## src/rtl/control_sequencer.sv

```systemverilog
// control_sequencer: hardwired Moore control unit for the datapath.
// Walks every instruction through fetch (T0-T2) and opcode-specific
// execute states (T3-T7), then back to T0. halt parks in HALT until Clear.
//
// Ports:
//   Clock            system clock, rising edge
//   Clear            synchronous active-high reset, overrides everything
//   opcode[4:0]      IR[31:27] from the datapath, decoded only in T3-T7
//   PCout..OutPortIn datapath control strobes, decoded from state + opcode
//   Run              high in T0-T7, low in IDLE and HALT
module control_sequencer (
   input  logic       Clock,
   input  logic       Clear,
   input  logic [4:0] opcode,
   output logic       PCout,
   output logic       PCin,
   output logic       IncPC,
   output logic       MARin,
   output logic       MDRin,
   output logic       MDRout,
   output logic       Read,
   output logic       IRin,
   output logic       Yin,
   output logic       ZLowIn,
   output logic       ZHighIn,
   output logic       ZLowout,
   output logic       ZHighout,
   output logic       HIin,
   output logic       LOin,
   output logic       HIout,
   output logic       LOout,
   output logic       Cout,
   output logic       BAout,
   output logic       GRA,
   output logic       GRB,
   output logic       GRC,
   output logic       Rin,
   output logic       Rout,
   output logic       RAMin,
   output logic       InPortOut,
   output logic       OutPortIn,
   output logic       Run
);

   localparam logic [4:0] OP_LD   = 5'b00000;
   localparam logic [4:0] OP_LDI  = 5'b00001;
   localparam logic [4:0] OP_ST   = 5'b00010;
   localparam logic [4:0] OP_ADD  = 5'b00011;
   localparam logic [4:0] OP_OR   = 5'b01010;
   localparam logic [4:0] OP_ADDI = 5'b01011;
   localparam logic [4:0] OP_ORI  = 5'b01101;
   localparam logic [4:0] OP_MUL  = 5'b01110;
   localparam logic [4:0] OP_DIV  = 5'b01111;
   // Opcodes from here up all finish in T3 (in/out/mfhi/mflo/nop/halt/unlisted).
   localparam logic [4:0] OP_SHORT = 5'b10000;
   localparam logic [4:0] OP_IN   = 5'b10101;
   localparam logic [4:0] OP_OUT  = 5'b10110;
   localparam logic [4:0] OP_MFHI = 5'b10111;
   localparam logic [4:0] OP_MFLO = 5'b11000;
   localparam logic [4:0] OP_HALT = 5'b11010;

   typedef enum logic [3:0] {
      S_IDLE, S_T0, S_T1, S_T2, S_T3, S_T4, S_T5, S_T6, S_T7, S_HALT
   } state_t;

   state_t state, state_nxt;

   // State register
   always_ff @(posedge Clock) begin
      if (Clear) state <= S_IDLE;
      else       state <= state_nxt;
   end

   // Next state: instruction length depends on the opcode held from T3 on
   always_comb begin
      state_nxt = state;
      case (state)
         S_IDLE: state_nxt = S_T0;
         S_T0:   state_nxt = S_T1;
         S_T1:   state_nxt = S_T2;
         S_T2:   state_nxt = S_T3;
         S_T3: begin
            if (opcode == OP_HALT)       state_nxt = S_HALT;
            else if (opcode >= OP_SHORT) state_nxt = S_T0;
            else                         state_nxt = S_T4;
         end
         S_T4:   state_nxt = S_T5;
         S_T5: begin
            if (opcode == OP_LD || opcode == OP_ST ||
                opcode == OP_MUL || opcode == OP_DIV) state_nxt = S_T6;
            else                                      state_nxt = S_T0;
         end
         S_T6: begin
            if (opcode == OP_MUL || opcode == OP_DIV) state_nxt = S_T0;
            else                                      state_nxt = S_T7;
         end
         S_T7:   state_nxt = S_T0;
         S_HALT: state_nxt = S_HALT;
         default: state_nxt = S_IDLE;
      endcase
   end

   // Moore output decode
   always_comb begin
      PCout = 1'b0; PCin = 1'b0; IncPC = 1'b0; MARin = 1'b0; MDRin = 1'b0;
      MDRout = 1'b0; Read = 1'b0; IRin = 1'b0; Yin = 1'b0; ZLowIn = 1'b0;
      ZHighIn = 1'b0; ZLowout = 1'b0; ZHighout = 1'b0; HIin = 1'b0;
      LOin = 1'b0; HIout = 1'b0; LOout = 1'b0; Cout = 1'b0; BAout = 1'b0;
      GRA = 1'b0; GRB = 1'b0; GRC = 1'b0; Rin = 1'b0; Rout = 1'b0;
      RAMin = 1'b0; InPortOut = 1'b0; OutPortIn = 1'b0;
      Run = (state != S_IDLE) && (state != S_HALT);
      case (state)
         S_T0: begin PCout = 1'b1; MARin = 1'b1; IncPC = 1'b1; ZLowIn = 1'b1; end
         S_T1: begin ZLowout = 1'b1; PCin = 1'b1; Read = 1'b1; MDRin = 1'b1; end
         S_T2: begin MDRout = 1'b1; IRin = 1'b1; end
         S_T3: begin
            case (opcode) inside
               OP_LD, OP_LDI, OP_ST: begin GRB = 1'b1; BAout = 1'b1; Yin = 1'b1; end
               [OP_ADD:OP_OR], [OP_ADDI:OP_ORI]: begin GRB = 1'b1; Rout = 1'b1; Yin = 1'b1; end
               OP_MUL, OP_DIV: begin GRA = 1'b1; Rout = 1'b1; Yin = 1'b1; end
               OP_IN:   begin InPortOut = 1'b1; GRA = 1'b1; Rin = 1'b1; end
               OP_OUT:  begin GRA = 1'b1; Rout = 1'b1; OutPortIn = 1'b1; end
               OP_MFHI: begin GRA = 1'b1; Rin = 1'b1; HIout = 1'b1; end
               OP_MFLO: begin GRA = 1'b1; Rin = 1'b1; LOout = 1'b1; end
               default: ;
            endcase
         end
         S_T4: begin
            case (opcode) inside
               OP_LD, OP_LDI, OP_ST, [OP_ADDI:OP_ORI]: begin Cout = 1'b1; ZLowIn = 1'b1; end
               [OP_ADD:OP_OR]: begin GRC = 1'b1; Rout = 1'b1; ZLowIn = 1'b1; end
               OP_MUL, OP_DIV: begin
                  GRB = 1'b1; Rout = 1'b1; ZLowIn = 1'b1; ZHighIn = 1'b1;
               end
               default: ;
            endcase
         end
         S_T5: begin
            case (opcode) inside
               OP_LD, OP_ST: begin ZLowout = 1'b1; MARin = 1'b1; end
               OP_LDI, [OP_ADD:OP_ORI]: begin ZLowout = 1'b1; GRA = 1'b1; Rin = 1'b1; end
               OP_MUL, OP_DIV: begin ZLowout = 1'b1; LOin = 1'b1; end
               default: ;
            endcase
         end
         S_T6: begin
            case (opcode) inside
               OP_LD: begin Read = 1'b1; MDRin = 1'b1; end
               OP_ST: begin GRA = 1'b1; Rout = 1'b1; MDRin = 1'b1; end
               OP_MUL, OP_DIV: begin ZHighout = 1'b1; HIin = 1'b1; end
               default: ;
            endcase
         end
         S_T7: begin
            case (opcode) inside
               OP_LD: begin MDRout = 1'b1; GRA = 1'b1; Rin = 1'b1; end
               OP_ST: RAMin = 1'b1;
               default: ;
            endcase
         end
         default: ;
      endcase
   end

endmodule

```

## config.mk

```make
export PLATFORM = ihp-sg13g2
export DESIGN_NAME = control_sequencer
export DESIGN_NICKNAME = d
export VERILOG_FILES = /design/src/rtl/control_sequencer.sv
export SDC_FILE = /design/constraint.sdc
export NUM_CORES = 1
export LEC_CHECK = 0
export BUFFER_PORTS_ARGS = -buffer_cell sg13g2_buf_4
export CORE_AREA = 18 18 81 84
export CTS_CLUSTER_SIZE = 8
export DETAILED_ROUTE_END_ITERATION = 7
export DIE_AREA = 0 0 99 102
export PLACE_DENSITY = 0.6
export SLEW_MARGIN = 20
export SYNTH_ARGS = -nofsm -noshare
export SYNTH_HDL_FRONTEND = slang
export SYNTH_SLANG_ARGS = --single-unit
```

## constraint.sdc

```tcl
create_clock -name Clock -period 1.85 [get_ports Clock]
set_input_delay 0.555 -clock Clock [delete_from_list [all_inputs] [get_ports Clock]]
set_output_delay 0.555 -clock Clock [all_outputs]
set_load 0.05 [all_outputs]
```

After elaboration in Yosys (flattened, before gate mapping):

Cells that the tools add are included.

* RAM bits: 0
* latch bits: 0
* ROM bits: 0
* input port bits: 7
* logic and storage cells: 136
* output and inout port bits: 28
* memories: 0
* bits in registers: 4

* reductions and logical operators: 18
* eq/ne operators: 19
* $mul: 0
* divide/modulo/power cells: 0
* $lt $le $gt $ge: 5
* shifts and indexed selects: 0
* add/sub/neg operators: 0
* muxes and demuxes: 93
* bitwise operators: 0

Operator list (number)
* 1-bit two-way mux: 78
* 4-bit one-hot mux with 9 select lines: 1
* 5-bit equality test, second input constant: 5
* 4-bit by 3-bit equality test with 1-bit output, second input constant: 4
* 1-bit one-hot mux with 2 select lines: 7
* 5-bit by 4-bit equality test with 1-bit output, second input constant: 2
* 5-bit by 4-bit less-or-equal comparator with 1-bit output, second input constant: 2
* 2-bit OR reduction: 5
* 4-bit by 2-bit equality test with 1-bit output, second input constant: 2
* 4-bit equality test, second input constant: 2
* 4-bit two-way mux: 2
* 3-bit two-way mux: 2
* 1-bit one-hot mux with 3 select lines: 2
* 5-bit by 1-bit equality test with 1-bit output, second input constant: 1
* 5-bit by 2-bit equality test with 1-bit output, second input constant: 1
* 5-bit by 2-bit greater-or-equal comparator with 1-bit output, second input constant: 1
* 5-bit by 4-bit greater-or-equal comparator with 1-bit output, second input constant: 1
* 5-bit greater-or-equal comparator, second input constant: 1
* 5-bit zero test: 1
* 4-bit by 1-bit equality test with 1-bit output, second input constant: 1
* 1-bit logical AND: 4
* 4-bit zero test: 1
* 1-bit logical OR: 4
* 4-bit != test, second input constant: 1
* 4 further kinds: 4

Logic depth before layout (Yosys ltp):

Gate-level depths: netlist (run 1).

* depth in word-level cells: 9
* depth in mapped cells: 7
* gate-level depth less buffers: 5

Worst setup path after synthesis (run 1):

Ideal clock, no wire load.

* path type: input port to output port
* start point: input port opcode[2]
* end point: output port GRA
* data required time: 1.295 ns
* path buffers: 0
* arrival: 1.836 ns
* slack: -0.541 ns
* cell stages on the path: 5
* path through: nor2_2 nand3b_1 or4_1 a221oi_1 or2_1

* cells in the longest elaborated chain, start to end: 9
* elaborated cells on any way between the ends: 34
* classes of those cells: order compare: 4; eq/ne: 8; mux: 13; reduce/logical: 9

RTL lines
* from (decl): RTL line 14 `input logic [4:0] opcode,`
* 5-bit equality test (no source line)
* 1-bit two-way mux (7 in series): RTL line 117 `case (opcode) inside`
* 1-bit one-hot mux with 4 select lines (*): RTL line 112 `case (state)`
* to (decl): RTL line 34 `output logic GRA,`

Mark *: on every way between the ends. The rest lies on a longest branch, timed or not.

Final worst setup path (run 1):

* start point: input port opcode[0]
* end point: output port GRA

The elaborated chain is that of the path after synthesis.

==> results of run 1 <==
==> cells in the final DEF, fill, tap and decap left out, drive strengths merged, types with 5 or more instances in the layout <==
master and instances:
nand3 5, nor2 9, nor3 12, buf 80
nand2 10, nor2b 5, nand2b 8, a21oi 10
or2 5, inv 6, o21ai 10
==> layer usage <==
| layer | routed length (um) | vias up | GRT usage [%] |
|---|---|---|---|
| Metal3 | 1610 | 29 | 7.58 |
| Metal1 | - | 551 | - |
| Metal2 | 2420 | 472 | 15.7 |
| Metal5 | 0 | - | 0 |
| Metal4 | 107 | 0 | 0 |
==> what timing repair did <==
action / in CTS / in global routing
pin swaps: 8 / 13
gates resized for setup: 10 / 24
setup endpoints to repair: 8 / 21
setup buffers: 2 / 7
==> cell families (layout without fill, tap and decap cells) <==
kind of cell    after synthesis  count (layout)  synth area share [%]
compound gates               25              25                  19.7
xor+xnor                      2               2                  2.28
buf+inv                      16              86                  12.0
flops                         4               4                  15.4
mux                           1               1                  1.42
other cells                   1               4                 0.570
simple gates                 67              67                  48.7
==> synthesized netlist by cell type <==
cell type | n | share of area (%)
a221oi_1 | 3 | 3.4
nor2_2 | 2 | 1.7
xnor2_1 | 2 | 2.3
nor2_1 | 7 | 4.0
a21oi_1 | 10 | 7.1
nand3b_1 | 1 | 1.0
and3_1 | 2 | 2.0
and2_1 | 2 | 1.4
nor3_2 | 1 | 1.3
inv_1 | 5 | 2.1
nor3_1 | 11 | 7.8
mux2_1 | 1 | 1.4
nor2b_1 | 5 | 3.6
inv_4 | 1 | 0.85
nand2b_1 | 8 | 5.7
nand4_1 | 4 | 3.4
buf_8 | 2 | 3.7
nand3_1 | 5 | 3.6
buf_4 | 1 | 1.1
tiehi | 1 | 0.57
a21o_1 | 2 | 2.0
dfrbpq_1 | 4 | 15
nand2_1 | 10 | 5.7
nor4_1 | 2 | 1.7
or2_1 | 5 | 3.6
o21ai_1 | 10 | 7.1
or4_1 | 1 | 1.1
buf_1 | 6 | 3.4
and4_1 | 1 | 1.1
buf_2 | 1 | 0.71
==> per-stage QoR <==
stage | setup TNS (ns) | power [uW] | hold slack, ns | instances | setup slack, ns
2_1_floorplan | -0.769 | 232 | 0.309 | 119 | -0.537
5_1_grt | -0.986 | 385 | 0.449 | 189 | -0.142
6_report | -0.331 | 365 | 0.402 | 189 | -0.0774
3_3_place_gp | -0.428 | 286 | 0.418 | 178 | -0.117
4_1_cts | -0.256 | 354 | 0.407 | 183 | -0.0813
3_5_place_dp | -0.515 | 288 | 0.397 | 178 | -0.157
==> worst max path at each step <==
| stage | endpoint | slack [ns] | cells after the start |
|---|---|---|---|
| after floorplan | GRA | -0.54 | 5 |
| after global placement | GRA | -0.12 | 7 |
| after detailed placement | GRA | -0.16 | 7 |
| after CTS | GRA | -0.08 | 7 |
| after global routing | Read | -0.14 | 7 |
| final | GRA | -0.08 | 7 |
==> report_power, final <==
group	total, uW	internal [uW]	switching, uW
logic	186	82.9	103
registers	126	122	4.15
clock network	52.4	31.6	20.8
==> final cells by class <==
cell class | count | area (sq um) | share of cell area, %
repair buffers | 77 | 1070 | 44.7
multi-input cells | 95 | 1030 | 43.1
flip-flops and latches | 4 | 196 | 8.22
inverters | 6 | 38.1 | 1.60
tie cells | 4 | 29.0 | 1.22
clock buffers | 3 | 27.2 | 1.14
==> critical path, stage by stage <==
cell and delay (ns):
buf_16 0.06, nor2_2 0.06, nand3b_1 0.10, or4_1 0.19
a221oi_1 0.17, or2_2 0.14, buf_8 0.08
==> flow_summary_export.csv, run 1 <==
group,metric,value,unit
status,run_status,"finished with violations",
status,violations,"negative setup slack",
sta,setup_violations,7,
hold_path,holdCritStartpoint,"state[3]",
power_and_ir_drop,power.density,153,mW/mm^2
worst_setup_path,rr_worst_depth,5,
finish,nets,198,
route,routed-via-count,1052,
sta,clock-skew-final,0.00187,ns
clock_network,clock_latency,0.14,ns
finish,reg_top3,"state: 4 flops",
synth,synth_warnings,1,
synth,syn_inst,116,
route,firstDrtPassIters,4,
sta,drv_fanout,0,
finish,antenna_cells,0,
route,drt_iter0_drc,59,
floorplanning,fp.dieArea,0.0101,sq mm
synth,avgSynthCellArea,11.0,sq um
floorplanning,io_pins,35,
placed_design,globalplace.congestion,0.493,
grt,grt_max_degree,9,
placed_design,hpwlAfterDp,3390,um
finish,largest_reg_flops,4,
placed_design,placed_area,0.00203,sq mm
floorplanning,n_tap_cell,0,
worst_setup_path,crit_required,1.29,ns
finish,top_register,"state",
finish,final_core_util,59.5,%
finish,nFillCells,239,
synth,synth_cell_type_count,30,
sta,worstMarginPinSlew,0.192,ns
route,via_per_inst,5.57,
finish,fin_area,0.00238,sq mm
finish,layout-drive-gt1-share,37.6,%
worst_setup_path,r2r_setup_slack,0.74,ns
placed_design,io_buffers,34,
route,ant_nets,0,
clock_network,hold_buffers,0,
hold_path,min_path_type,"flop to flop",
route,route.detailed.drc,0,
clock_network,cts_buffers,3,
worst_setup_path,reg2reg_from,"state[2]",
grt,grt_pass1_vias,1065,
worst_setup_path,r2r-end,"state[3]",
route,wl,4140,um
sta,rsz0062_at_grt,"yes",
job,max-cap-violations,0,
synth,synth.yosys.seq_area_share,15.4,%
floorplanning,fp-row-count,17,
floorplanning,dieHeight,102,um
clock_network,clk_pin_slew,0.03,ns
power_and_ir_drop,vdd_ir_drop_max,0.00143,V
sta,max_freq,519,MHz
sta,min_period_over_period,104,%
worst_setup_path,worstSetupPathType,"primary input to output pin",
clock_network,clkSinkCount,4,
worst_setup_path,worstSetupStartpoint,"opcode[0]",
floorplanning,core,0.00401,sq mm
grt,grt_usage,5.62,%
worst_setup_path,startpoint_type,"primary input",
sta,setup_ws,-0.0774,ns
grt,grt-ovfl-total,0,
grt,grt_pass1_wl,6490,um
grt,antenna_found_initial,0,
floorplanning,initial_utilization,31.8,%
clock_network,cts_tree,"done",
hold_path,min_delay_path_depth,2,
worst_setup_path,critPathMaxFanout,4,
clock_network,htree_levels,1,
sta,hold_viol_final,0,
finish,syn_to_final_growth,87.2,%
synth,netlist_area,0.00127,sq mm
clock_network,clk_path_buf_depth,2,
floorplanning,die_w,99,um
sta,drv_slew,0,
hold_path,whs_endpoint,"state[0]",
sta,layout_min_cycle_time,1.93,ns
route,wl_per_cell,21.9,um
worst_setup_path,cp.arrival,1.37,ns
synth,synth-seq-cells,4,
worst_setup_path,cp-end-kind,"output pin",
sta,slew_headroom,92.4,%
power_and_ir_drop,p_leak,0.122,uW
clock_network,ctsRootBufferMaster,"buf_2",
(Power assumes the default switching activity.)
==> inputs of run 2 (changes only) <==
==> constraint.sdc (replaced) <==
create_clock -name Clock -period 2.5 [get_ports Clock]
set_input_delay 0.75 -clock Clock [delete_from_list [all_inputs] [get_ports Clock]]
set_output_delay 0.75 -clock Clock [all_outputs]
set_load 0.05 [all_outputs]
==> flow_summary_export.csv, run 2 (synthesized netlist as in run 1, its figures left out) <==
group,metric,value,unit
worst_setup_path,r2r_setup_slack,1.21,ns
grt,grt_usage,4.96,%
route,wl,3630,um
route,firstDrtPassIters,4,
placed_design,globalplace.congestion,0.459,
clock_network,hold_buffers,0,
finish,antenna_cells,0,
worst_setup_path,cp.arrival,1.73,ns
route,wl_per_cell,22.3,um
placed_design,numPlacedInstances,157,
sta,clock-skew-final,0.000131,ns
placed_design,io_buffers,34,
power_and_ir_drop,vdd_ir_drop_max,0.00201,V
route,wl_metal3,1480,um
clock_network,clk_path_buf_depth,2,
route,ant_nets,0,
sta,max_freq,402,MHz
sta,drv_slew,0,
power_and_ir_drop,power.density,132,mW/mm^2
sta,tns,0,ns
finish,reg_top3,"state: 4 flops",
floorplanning,fp.dieArea,0.0101,sq mm
sta,min_period_over_period,99.4,%
sta,hold_viol_final,0,
finish,syn_to_final_growth,45.6,%
floorplanning,dieHeight,102,um
grt,grt_pass1_vias,912,
finish,final_common_cell,"buf_4",
worst_setup_path,critPathMaxFanout,8,
finish,layout-drive-gt1-share,27.0,%
route,routed-via-count,923,
floorplanning,initial_utilization,31.8,%
sta,slew_headroom,89.4,%
clock_network,clock_latency,0.13,ns
hold_path,whs_endpoint,"state[1]",
job,max-cap-violations,0,
clock_network,htree_levels,1,
sta,holdWs,0.428,ns
sta,layout_min_cycle_time,2.48,ns
floorplanning,n_tap_cell,0,
worst_setup_path,startpoint_type,"primary input",
worst_setup_path,r2r-end,"state[3]",
finish,nets,172,
worst_setup_path,cp-end-kind,"output pin",
hold_path,holdCritStartpoint,"state[3]",
floorplanning,io_pins,35,
finish,top_register,"state",
power_and_ir_drop,p_total,244,uW
finish,layout_common_cells,"buf_4 (32), buf_1 (16)",
status,run_status,"finished clean",
hold_path,min_path_type,"flop to flop",
clock_network,cts_tree,"done",
finish,largest_reg_flops,4,
clock_network,clk_pin_slew,0.03,ns
hold_path,min_delay_path_depth,2,
route,wl_metal4,41,um
clock_network,ctsRootBufferMaster,"buf_2",
worst_setup_path,worstSetupPathType,"primary input to output pin",
route,route.detailed.drc,0,
power_and_ir_drop,p_leak,0.144,uW
floorplanning,core,0.00401,sq mm
finish,stdcell_count,163,
grt,antenna_found_initial,0,
route,via_per_inst,5.66,
worst_setup_path,reg2reg_from,"state[2]",
grt,grt_pass1_wl,5670,um
grt,grt_max_degree,9,
sta,drv_fanout,0,
sta,worstMarginPinSlew,0.266,ns
sta,setup_violations,0,
clock_network,clkSinkCount,4,
route,wl_metal2,2110,um
worst_setup_path,rr_worst_depth,5,
grt,grt-ovfl-total,0,
route,drt_iter0_drc,70,
floorplanning,fp-row-count,17,
floorplanning,die_w,99,um
placed_design,hpwlAfterDp,3000,um
clock_network,cts_buffers,3,
worst_setup_path,crit_required,1.75,ns
==> run 2: critical path: stages <==
cell	delay, ns
buf_8	0.07
nor2_2	0.07
nand3b_1	0.15
or4_1	0.25
a221oi_1	0.20
buf_1	0.12
buf_4	0.13
==> run 2: layout make-up <==
| type | count | area (sq um) |
|---|---|---|
| clock buffer | 3 | 27.2 |
| fill | 277 | 2160 |
| inverter | 6 | 38.1 |
| multi-input combinational | 95 | 927 |
| sequential | 4 | 196 |
| tie | 4 | 29.0 |
| timing repair buffer | 51 | 637 |
==> run 2: worst max path at each step <==
stage / startpoint / end / cells after the start
floorplan: opcode[2] / GRA / 5
global placement: opcode[0] / GRA / 7
detailed placement: opcode[0] / GRA / 7
CTS: opcode[0] / GRA / 7
global route: opcode[0] / Rin / 7
finish: opcode[0] / Rin / 7
==> run 2: per-layer routing <==
layer   up-vias  part of all wire (%)  track usage, %
Metal1      496                     -               -
Metal4        0                   1.1               0
Metal5        -                     0               0
Metal3        9                    41            7.40
Metal2      418                    58            13.0
==> run 2: stage by stage <==
stage | instance area (sq um) | utilization, % | worst slack (ns)
2_1_floorplan | 1300 | - | -0.277
3_3_place_gp | 1790 | 44.6 | 0.0386
3_5_place_dp | 1790 | 44.6 | 0.0285
4_1_cts | 1810 | 45.2 | 0.0204
5_1_grt | 1850 | 46.2 | -0.0596
6_report | 1850 | 46.2 | 0.0151
==> run 2: power breakdown <==
part           switching [uW]  internal (uW)
logic                    67.9           42.5
registers                4.15           90.4
clock network            15.6           23.4
total                    87.6            156
==> run 2: repair_timing <==
action | in CTS | in global routing
setup buffers | 0 | 3
endpoints found under the setup margin | 0 | 2
resized for setup | 0 | 2
==> inputs of run 3 (changes only) <==
--- a/config.mk
+++ b/config.mk
@@ -11,6 +11,7 @@
 export DETAILED_ROUTE_END_ITERATION = 7
 export DIE_AREA = 0 0 99 102
 export PLACE_DENSITY = 0.6
+export SETUP_SLACK_MARGIN = 0.3
 export SLEW_MARGIN = 20
 export SYNTH_ARGS = -nofsm -noshare
 export SYNTH_HDL_FRONTEND = slang
==> flow_summary_export.csv, run 3 (synthesized netlist as in run 1, its figures left out) <==
group,metric,value,unit
status,run_status,"finished clean",
grt,grt-ovfl-total,0,
worst_setup_path,cp_cell_sequence,"buf_16 -> nor2_2 -> nand3b_1 -> or4_1 -> a221oi_1 -> or2_2 -> buf_8",
worst_setup_path,slowest_delay,0.23,ns
floorplanning,dieHeight,102,um
power_and_ir_drop,clock_power_share,13.9,%
finish,nets,193,
clock_network,htree_levels,1,
finish,stdcell_count,184,
power_and_ir_drop,combPwrFrac,51.5,%
grt,grt_usage,5.88,%
grt,grt_pass1_vias,1032,
finish,layout_common_cells,"buf_1 (29), buf_8 (21), buf_4 (17)",
worst_setup_path,reg2reg_from,"state[2]",
placed_design,dp_slack,0.0823,ns
placed_design,hpwlAfterDp,3110,um
sta,worstMarginPinSlew,0.200,ns
route,drt_iter0_drc,134,
worst_setup_path,critPathMaxFanout,6,
hold_path,min_path_type,"flop to flop",
worst_setup_path,worstSetupPathType,"primary input to output pin",
route,firstDrtPassIters,4,
grt,grt_max_degree,9,
sta,clock-skew-final,0.00107,ns
sta,hold_viol_final,0,
clock_network,hold_buffers,0,
floorplanning,fp-row-count,17,
sta,rsz0062_at_grt,"yes",
power_and_ir_drop,intPower,176,uW
clock_network,clock_latency,0.13,ns
power_and_ir_drop,p_seq_share,34.6,%
sta,setup_violations,0,
power_and_ir_drop,p_total,272,uW
grt,use_metal4,0,%
worst_setup_path,crit_required,1.75,ns
sta,max_freq,417,MHz
placed_design,numPlacedInstances,156,
grt,antenna_found_initial,0,
power_and_ir_drop,power.density,114,mW/mm^2
worst_setup_path,startpoint_type,"primary input",
clock_network,cts_tree,"done",
sta,drv_slew,0,
power_and_ir_drop,p_leak,0.127,uW
power_and_ir_drop,switching_share,35.1,%
worst_setup_path,cp_slowest_cell,"or4_1",
floorplanning,core,0.00401,sq mm
finish,layout-drive-gt1-share,37.5,%
worst_setup_path,cp.arrival,1.65,ns
hold_path,holdCritStartpoint,"state[0]",
route,ant_nets,0,
sta,slew_headroom,92.0,%
finish,top_register,"state",
grt,grtUsagemetal3,8.62,%
clock_network,cts_buffers,3,
finish,final_core_util,59.7,%
floorplanning,fp.dieArea,0.0101,sq mm
grt,grt_pass1_wl,6620,um
floorplanning,die_w,99,um
power_and_ir_drop,vdd_ir_drop_max,0.00124,V
grt,metal2_usage,15.6,%
placed_design,io_buffers,34,
floorplanning,initial_utilization,31.8,%
route,wl_per_cell,24.2,um
job,max-cap-violations,0,
floorplanning,n_tap_cell,0,
finish,antenna_cells,0,
clock_network,clkSinkCount,4,
finish,syn_to_final_growth,88.0,%
route,routed-via-count,1078,
placed_design,globalplace.congestion,0.516,
route,route.detailed.drc,0,
sta,drv_fanout,0,
floorplanning,io_pins,35,
finish,reg_top3,"state: 4 flops",
worst_setup_path,cp-end-kind,"output pin",
worst_setup_path,worstSetupStartpoint,"opcode[2]",
clock_network,clk_path_buf_depth,2,
finish,final_common_cell,"buf_1",
sta,setup_ws,0.103,ns
sta,min_period_over_period,95.9,%
clock_network,clk_pin_slew,0.03,ns
sta,layout_min_cycle_time,2.40,ns
grt,busiest_layer,"Metal2",
power_and_ir_drop,p_switching,95.6,uW
finish,largest_reg_flops,4,
route,via_per_inst,5.86,
route,wl,4450,um
clock_network,ctsRootBufferMaster,"buf_2",
## run 3: metrics by stage
| stage | setup TNS [ns] | area, sq um | hold slack, ns |
|---|---|---|---|
| 2_1_floorplan | -0.277 | 1420 | 0.309 |
| 3_3_place_gp | 0 | 1850 | 0.370 |
| 3_5_place_dp | 0 | 1850 | 0.365 |
| 4_1_cts | 0 | 2150 | 0.376 |
| 5_1_grt | 0 | 2400 | 0.418 |
| 6_report | 0 | 2400 | 0.371 |
## run 3: layout make-up
class | count | area [sq um]
Multi-Input combinational cell | 95 | 1030
Sequential cell | 4 | 196
Fill cell | 220 | 1610
Inverter | 6 | 39.9
Timing Repair Buffer | 72 | 1070
Tie cell | 4 | 29.0
Clock buffer | 3 | 27.2
## run 3: power groups by stage
stage                     logic (uW)  clock network (uW)  registers, uW
final                            140                37.7           94.2
after global routing             149                43.9           94.6
after CTS                        129                39.1           94.2
after detailed placement         112                   0           94.9
after global placement           111                   0           94.9
after floorplan                 78.5                   0           93.1
## run 3: timing repair
item	in CTS	in global routing
pin swaps	15	16
resized for setup	18	22
setup buffers	15	10
setup endpoints to repair	13	20
## run 3: layer usage
layer	part of all wire [%]	wire, um
Metal2	52	2310
Metal5	0	0
Metal3	41	1820
Metal4	7.3	325
## run 3: worst max-delay path: cells and delay by family
family	cells	cell delay [ns]
buffers and inverters	2	0.15
and+or+nand+nor	4	0.57
AOI/OAI and AO/OA	1	0.19
## run 3: path summary, 6_finish.rpt
| kind | end | slack [ns] | cells past startpoint |
|---|---|---|---|
| setup / recovery | GRA | 0.10 | 7 |
| hold reg to reg | state[3] | 0.37 | 2 |
| hold / removal | state[3] | 0.37 | 2 |
| setup reg to reg | state[3] | 1.42 | 4 |
